<file path="config.mk">
export PLATFORM = asap7
export DESIGN_NAME = regfile_sb
export DESIGN_NICKNAME = d
export VERILOG_FILES = /design/src/rtl/regfile_sb.sv
export SDC_FILE = /design/constraint.sdc
export NUM_CORES = 2
export LEC_CHECK = 0
export BUFFER_PORTS_ARGS = -buffer_cell BUFx4_ASAP7_75t_R
export CORE_ASPECT_RATIO = 0.5
export CORE_MARGIN = 3
export CORE_UTILIZATION = 50
export CORNER = BC
export CTS_CLUSTER_DIAMETER = 5
export DETAILED_ROUTE_END_ITERATION = 7
export PLACE_DENSITY = 0.71
export RECOVER_POWER = 25
export SKIP_LAST_GASP = 1
export SYNTH_ARGS = -nofsm -noshare
export SYNTH_HDL_FRONTEND = slang
export SYNTH_SLANG_ARGS = --single-unit
export TNS_END_PERCENT = 100
</file>
<file path="constraint.sdc">
# times in ps, capacitances in fF
create_clock -name clk_i -period 205 [get_ports clk_i]
set_input_delay 41 -clock clk_i [delete_from_list [all_inputs] [get_ports clk_i]]
set_output_delay 41 -clock clk_i [all_outputs]
set_load 3 [all_outputs]
</file>
<file path="src/rtl/regfile_sb.sv">
// RV32I integer register file with 1-cycle registered operand reads and a pending-write scoreboard.
// Optional macro REGFILE_BYPASS_EN: same-cycle writeback-to-read bypass (default: read-before-write).
module regfile_sb #(
  parameter int W    = 32,
  parameter int NREG = 32
) (
  input  logic         clk_i,
  input  logic         rst_ni,
  input  logic         wb_valid_i,
  input  logic [W-1:0] wb_instr_i,
  input  logic [W-1:0] wb_data_i,
  input  logic [W-1:0] id_instr_i,
  input  logic         stall_i,
  input  logic         issue_valid_i,
  input  logic [W-1:0] issue_instr_i,
  input  logic         flush_i,
  output logic [W-1:0] rs1_data_o,
  output logic [W-1:0] rs2_data_o,
  output logic         rs1_busy_o,
  output logic         rs2_busy_o
);

  localparam int AW = $clog2(NREG);

  function automatic logic is_writer(input logic [6:0] op);
    case (op)
      7'b0110111, 7'b0010111, 7'b1101111, 7'b1100111,
      7'b0000011, 7'b0010011, 7'b0110011: is_writer = 1'b1;
      default:                            is_writer = 1'b0;
    endcase
  endfunction

  logic [W-1:0]    regs_q [NREG];
  logic [NREG-1:0] sb_q, sb_d;
  logic [W-1:0]    rs1_data_q, rs2_data_q, rs1_data_d, rs2_data_d;
  logic            rs1_busy_q, rs2_busy_q, rs1_busy_d, rs2_busy_d;
  logic [AW-1:0]   wb_rd_s, iss_rd_s, rs1_s, rs2_s;
  logic            wen_s, set_s;
  logic            unused_s;

  assign wb_rd_s  = wb_instr_i[7 +: AW];
  assign iss_rd_s = issue_instr_i[7 +: AW];
  assign rs1_s    = id_instr_i[15 +: AW];
  assign rs2_s    = id_instr_i[20 +: AW];
  assign wen_s    = wb_valid_i & is_writer(wb_instr_i[6:0]) & (wb_rd_s != '0);
  assign set_s    = issue_valid_i & is_writer(issue_instr_i[6:0]) & (iss_rd_s != '0);
  assign unused_s = ^{wb_instr_i[W-1:12], id_instr_i[W-1:25], id_instr_i[14:0],
                      issue_instr_i[W-1:12]};

  // Scoreboard next state: clear on writeback, newer issue wins, flush clears all.
  always_comb begin
    sb_d = sb_q;
    if (wen_s) sb_d[wb_rd_s] = 1'b0;
    if (set_s) sb_d[iss_rd_s] = 1'b1;
    if (flush_i) sb_d = '0;
    sb_d[0] = 1'b0;
  end

  // Operand selection for the registered read ports.
  always_comb begin
    rs1_data_d = (rs1_s == '0) ? '0 : regs_q[rs1_s];
    rs2_data_d = (rs2_s == '0) ? '0 : regs_q[rs2_s];
    rs1_busy_d = sb_q[rs1_s];
    rs2_busy_d = sb_q[rs2_s];
`ifdef REGFILE_BYPASS_EN
    if (wen_s && (wb_rd_s == rs1_s)) begin
      rs1_data_d = wb_data_i;
      rs1_busy_d = sb_d[rs1_s];
    end
    if (wen_s && (wb_rd_s == rs2_s)) begin
      rs2_data_d = wb_data_i;
      rs2_busy_d = sb_d[rs2_s];
    end
`endif
  end

  // Register array; x0 is never written so it stays zero.
  always_ff @(posedge clk_i or negedge rst_ni) begin
    if (!rst_ni) begin
      for (int i = 0; i < NREG; i++) regs_q[i] <= '0;
    end else if (wen_s) begin
      regs_q[wb_rd_s] <= wb_data_i;
    end
  end

  // Scoreboard state.
  always_ff @(posedge clk_i or negedge rst_ni) begin
    if (!rst_ni) sb_q <= '0;
    else         sb_q <= sb_d;
  end

  // Read output registers, held while stalled.
  always_ff @(posedge clk_i or negedge rst_ni) begin
    if (!rst_ni) begin
      rs1_data_q <= '0;
      rs2_data_q <= '0;
      rs1_busy_q <= 1'b0;
      rs2_busy_q <= 1'b0;
    end else if (!stall_i) begin
      rs1_data_q <= rs1_data_d;
      rs2_data_q <= rs2_data_d;
      rs1_busy_q <= rs1_busy_d;
      rs2_busy_q <= rs2_busy_d;
    end
  end

  assign rs1_data_o = rs1_data_q;
  assign rs2_data_o = rs2_data_q;
  assign rs1_busy_o = rs1_busy_q;
  assign rs2_busy_o = rs2_busy_q;

endmodule

</file>
Yosys cells after proc, flatten, opt, wreduce, memory -nomap -nowiden:

Cells that the tools add are included.

* magnitude comparators: 10
* equal/unequal tests: 14
* muxes and demuxes: 24
* bitwise gates (word level): 10
* reduce and logical (&&, ||, !) cells: 9

Operator list (count)
* $bwmux W1024: 1
* $bmux W32 S5: 2
* $mux W32: 10
* $demux W32 S5: 1
* $and A32 B32 Y32: 1
* $not A32 Y32: 1
* $or A32 B32 Y32: 1
* $eq A7 B5 Y1 const B: 4
* $eq A7 B6 Y1 const B: 4
* $eq A7 B7 Y1 const B: 4
* $lt A5 B6 Y1 const B: 4
* $ge A6 B6 Y1 const B: 3
* $not A5 Y6: 3
* $eq A7 B2 Y1 const B: 2
* $reduce_or A7 Y1: 2
* $bmux W1 S5: 2
* $demux W1 S5: 2
* $ge A5 B1 Y1 const B: 2
* $logic_not A5 Y1: 2
* $reduce_bool A5 Y1: 2
* $lt A6 B1 Y1 const B: 1
* $mux W1: 6
* $and A1 B1 Y1: 4
* $logic_and A1 B1 Y1: 3

* register bits: 1121
* input bits: 134
* output and inout bits: 66
* word-level logic and storage cells: 104

Longest topological paths before layout:

* word-level depth: 10
* depth in mapped cells: 10

Worst setup path before layout:

Ideal clock, no wire load.

* kind: in2reg
* start point: input port wb_instr_i[1]
* end point: register regs_q[855] (netlist bit)
* data arrival time: 210.6 ps
* required time: 190.3 ps
* setup slack: -20.3 ps
* stages on the path: 9
* cells stage by stage: AND3x1 > OA31x2 > OA211x2 > BUFx3 > NAND2x1 > BUFx2 > BUFx2 > NAND2x1 > OA21x2

* cells in the longest elaborated chain, start to end: 5
* elaborated cells between the ends (all ways): 11
* those cells by class: eq/ne: 7; mux: 1; bitwise: 2; reduce/logical: 1

RTL lines
* start, declared: line 10 `input logic [W-1:0] wb_instr_i,`
* $eq A7 B6 Y1 (tied with other cells): line 26 `case (op)`
* $reduce_or A7 Y1 *: line 26
* $mux W1 *: line 26
* $and A1 B1 Y1 * (2 in series): line 45 `assign wen_s = wb_valid_i & is_writer(wb_instr_i[6:0]) & (wb_rd_s != '0);`
* end signal, assigned by index: line 82 `regs_q[wb_rd_s] <= wb_data_i;`
* end, declared: line 33 `logic [W-1:0] regs_q [NREG];`

Mark *: on every way between the ends. The rest lies on a longest branch, timed or not.
A chain may end at the register's enable or synchronous reset.

Worst setup path in the final report:

* start point: register rs1_busy_q (netlist: rs1_busy_o)
* end point: output port rs1_busy_o

RTL lines
* start, declared: line 36 `logic rs1_busy_q, rs2_busy_q, rs1_busy_d, rs2_busy_d;`
* start signal, assigned: line 102 `rs1_busy_q <= rs1_busy_d;`
* end, declared: line 19 `output logic rs1_busy_o,`

No word-level cell between the ends.

==> impl_summary.log <==
INFO  metric run_status = finished, violations left
INFO  metric violated_checks = negative setup slack
INFO  metric worstSetupStartpointType = register
INFO  metric post-route-cell-area = 1180 µm²
INFO  metric finalHoldViolCount = 0
INFO  metric skew = 10.2 ps
INFO  metric max-slew-margin-rel = 17.5%
INFO  metric cell_by_cell_listing_of_the_critical_path = INVx2 > BUFx6f
INFO  metric placement_rows = between 100 and 150
INFO  metric synthDistinctLibCells = 33
INFO  metric syn_area_per_cell = 0.132 µm²
INFO  metric hpwl = 24800 µm
INFO  metric port-buffer-count = 137
INFO  metric clk_root_buffer_cell = BUFx16f_ASAP7_75t_R
INFO  metric aggregate_global_routing_overflow = 0
INFO  metric hold_path_depth = 4
INFO  metric finish.net_count = between 9k and 10k
INFO  metric finalWeightedCongestion = ~0.65
INFO  metric critical_path_depth = 2
INFO  metric leakage = 743 nW
INFO  metric cts_buffers = 142
INFO  metric critical_path.startpoint = rs1_busy_o
INFO  metric setup_repair_after_global_routing_missed_its_margin = yes
INFO  metric drt-vias-per-instance = between 9 and 10
INFO  metric max_slew.worst_pin.slew = about 260 ps
INFO  metric slowest_stage = DFFASRHQNx1_ASAP7_75t_R
INFO  metric power-per-cell-area = 20900 nW/µm²
INFO  metric area_growth = 20.0%
INFO  metric required = 164 ps
INFO  metric yosys_register_bits = ~1.1k
INFO  metric die_w = 68.7 µm
INFO  metric worst_ep_arrival_time = between 150 and 200 ps
INFO  metric post_dp_cell_area = 1090 µm²
INFO  metric setup_viol = 33
INFO  metric worstSkewPairLatency = 98 ps
INFO  metric drt_iter0_drc = around 3.1k
INFO  metric ctsLongestPathBuffers = 4
INFO  metric timing.critical_path.to = rs1_busy_o
INFO  metric setup_ws = -6.69 ps
INFO  metric initial_core_util = 50.5%
INFO  metric post_route_cells_drive_above_1_share = 33.0%
INFO  metric synth_ff_type = DFFASRHQNx1_ASAP7_75t_R
INFO  metric number_of_warning_messages_in_the_yosys_log = 1
INFO  metric reg2reg_from = regs_q[20]
INFO  metric drt-wirelength-per-cell = 3.82 µm
INFO  metric placement.setup.worst_slack = -59.3 ps
INFO  metric drt_wl_total = 36100 µm
INFO  metric clk_pin_slew_worst_paths = between 10 and 15 ps
INFO  metric max-cap-violations = 0
INFO  metric layout_min_cycle_time = 212 ps
INFO  metric syn_area = just under 1000 µm²
INFO  metric pin_count = 200
INFO  metric clock-sinks = 1089
INFO  metric final_core_util = 60.7%
INFO  metric reg2reg_to = rs2_data_o[20]
INFO  metric criticalPathCategory = register to output pin
INFO  metric irDropWorstVdd = 0.00990 V
INFO  metric path_buf_inv = 2
INFO  metric antenna_cells = 0
INFO  metric max_freq = around 4.7 GHz
INFO  metric r2r_setup_slack = 10 ps
INFO  metric critPathMaxStageDelay = 42 ps
INFO  metric die-area = approximately 2600 µm²
INFO  metric grt_util_all_layers = between 10% and 20%
INFO  metric core_area = about 1900 µm²
INFO  metric drt.antenna.violating_nets = 0
INFO  metric family_with_the_most_delay_on_the_worst_path = flip-flops
INFO  metric htree_levels = 4
INFO  metric critPathCaptureType = output pin
INFO  metric maxSlewViolCount = 0
INFO  metric seq_area_frac_synth = between 40% and 50%
INFO  metric post_synthesis_cells = 7452
INFO  metric hold_path_class = input port to register
INFO  metric r2r.worst_path.cells = 6
INFO  metric grt_start_max_net_pins = 57
INFO  metric first_global_vias = 70.7k
INFO  metric drt_pre_antenna_iters = 6
INFO  metric finalCritPeriodShare = 103%
INFO  metric die_y = 37.4 µm
INFO  metric async_flop_share = 100%
INFO  metric remaining_drc_errors = 0
INFO  metric global_route_wire_length_before_repair = 49300 µm
INFO  metric cts_tree = built
INFO  metric routed-via-count = approximately 87k
INFO  metric peak_fanout_along_the_critical_path = 2
## cell usage in the layout (no fill, tap or decap), types with 4 or more instances in the layout
master,count
AND3x2_ASAP7_75t_R,5
NOR2x1_ASAP7_75t_R,184
AO221x1_ASAP7_75t_R,22
BUFx24_ASAP7_75t_R,130
OA211x2_ASAP7_75t_R,582
AND2x2_ASAP7_75t_R,372
OR4x1_ASAP7_75t_R,10
AO32x1_ASAP7_75t_R,103
DFFASRHQNx1_ASAP7_75t_R,1089
AND3x1_ASAP7_75t_R,538
AOI21x1_ASAP7_75t_R,4
INVx1_ASAP7_75t_R,518
AOI22x1_ASAP7_75t_R,98
NAND2x2_ASAP7_75t_R,27
AND4x1_ASAP7_75t_R,5
OAI21x1_ASAP7_75t_R,18
OA21x2_ASAP7_75t_R,551
AO21x1_ASAP7_75t_R,1059
INVx3_ASAP7_75t_R,17
BUFx16f_ASAP7_75t_R,17
BUFx6f_ASAP7_75t_R,412
INVx4_ASAP7_75t_R,12
CKINVDCx6p67_ASAP7_75t_R,8
OR3x1_ASAP7_75t_R,224
OA222x2_ASAP7_75t_R,40
OA33x2_ASAP7_75t_R,30
BUFx2_ASAP7_75t_R,172
BUFx12_ASAP7_75t_R,13
NAND2x1_ASAP7_75t_R,1074
INVx2_ASAP7_75t_R,54
BUFx3_ASAP7_75t_R,437
BUFx4_ASAP7_75t_R,66
AOI221x1_ASAP7_75t_R,56
OR2x2_ASAP7_75t_R,5
BUFx8_ASAP7_75t_R,7
BUFx4f_ASAP7_75t_R,10
INVx5_ASAP7_75t_R,29
TIEHIx1_ASAP7_75t_R,1089
## power breakdown
| group | internal (mW) | switching (mW) | leakage, nW |
|---|---|---|---|
| Sequential | 6.29 | 0.253 | 126 |
| Combinational | 1.69 | 2.22 | 543 |
| Clock | 9.86 | 4.33 | 73.6 |
| Total | 17.8 | 6.80 | 743 |
## logic make-up (layout without fill, tap and decap cells)
family	after synthesis	count (layout)	synth area share, %
buf+inv	1346	1909	8.52
simple gates	2447	2447	21.8
other cells	1	1089	0.00445
flops	1089	1089	42.0
compound gates	2569	2569	27.7
## cells in the mapped netlist, types with 22 or more instances
library cell	number	share of area (%)
OR3x1_ASAP7_75t_R	224	2.0
INVx1_ASAP7_75t_R	575	2.6
AND3x1_ASAP7_75t_R	543	4.8
AND2x2_ASAP7_75t_R	372	3.3
OA21x2_ASAP7_75t_R	551	5.7
OA222x2_ASAP7_75t_R	40	0.71
DFFASRHQNx1_ASAP7_75t_R	1089	42
OA33x2_ASAP7_75t_R	30	0.44
AO21x1_ASAP7_75t_R	1059	9.4
NOR2x1_ASAP7_75t_R	185	1.6
AO221x1_ASAP7_75t_R	22	0.33
AOI221x1_ASAP7_75t_R	56	1.2
NAND2x1_ASAP7_75t_R	1101	9.8
AO32x1_ASAP7_75t_R	103	1.2
OA211x2_ASAP7_75t_R	582	6.9
BUFx3_ASAP7_75t_R	76	0.68
AOI22x1_ASAP7_75t_R	98	1.5
BUFx2_ASAP7_75t_R	674	5.0
## state kept, by name (all words and copies together), names as in the netlist
name and count:
regs_q 992, rs2_data_o 32, rs1_data_o 32, rs2_busy_o 1, rs1_busy_o 1, sb_q 31
## worst register-to-register path, stage delays in order, from the launching register on
cell and delay (ps):
DFFASRHQNx1_ASAP7_75t_R 50, NAND2x1_ASAP7_75t_R 8, OA211x2_ASAP7_75t_R 27, OR3x1_ASAP7_75t_R 21
AND3x1_ASAP7_75t_R 13, OR4x1_ASAP7_75t_R 37, AO32x1_ASAP7_75t_R 30
## how the worst min path moves through the flow
stage          slack [ps]             end            from
3_3_place_gp           46  rs1_data_o[18]  rs1_data_o[18]
3_5_place_dp           46      regs_q[77]          rst_ni
2_1_floorplan          24       regs_q[0]          rst_ni
5_1_grt                 8  rs2_data_o[24]         stall_i
6_report               14  rs1_data_o[24]         stall_i
4_1_cts               0.2  rs2_data_o[25]  id_instr_i[24]
## cell type report
cell class | instances | area [µm²]
Clock inverter | 70 | 10.2
Tie cell | 1089 | 47.6
Inverter | 575 | 26.0
Clock buffer | 172 | 65.8
Sequential cell | 1089 | 413
Fill cell | 9857 | 766
Timing Repair Buffer | 1092 | 120
Multi-Input combinational cell | 5016 | 489
Tap cell | 347 | 10.1
## stage by stage
step / std cells / hold WS (ps) / total power, mW / setup TNS, ps
final: 9450 / 13.8 / 24.6 / -83.8
after global routing: 9450 / 7.78 / 25.0 / -511
after CTS: 9447 / 0.172 / 24.5 / -973
after detailed placement: 9072 / 45.8 / 10.3 / -35400
after global placement: 9072 / 46.2 / 10.3 / -34666
after floorplan: 8540 / 24.1 / 9.21 / -207
## routing by layer
layer	share of wire, %	global-route usage, %	wire length, µm	vias up
M7	0.067	0.0820	24	-
M6	0.49	0.304	175	10
M5	3.3	3.19	1210	120
M4	24	9.86	8820	1101
M3	45	30.3	16100	10697
M2	27	35.6	9710	47246
M1	-	-	-	27746
## what timing repair did
| item | in CTS | in global routing |
|---|---|---|
| setup buffers | 3 | 3 |
| cloned | 0 | 0 |
| gates resized for setup | 164 | 7 |
| hold endpoints to repair | 1611 | 0 |
| hold buffers | 130 | 0 |
| setup endpoints to repair | 66 | 66 |
Note: power is estimated with default switching activity, not from simulation.
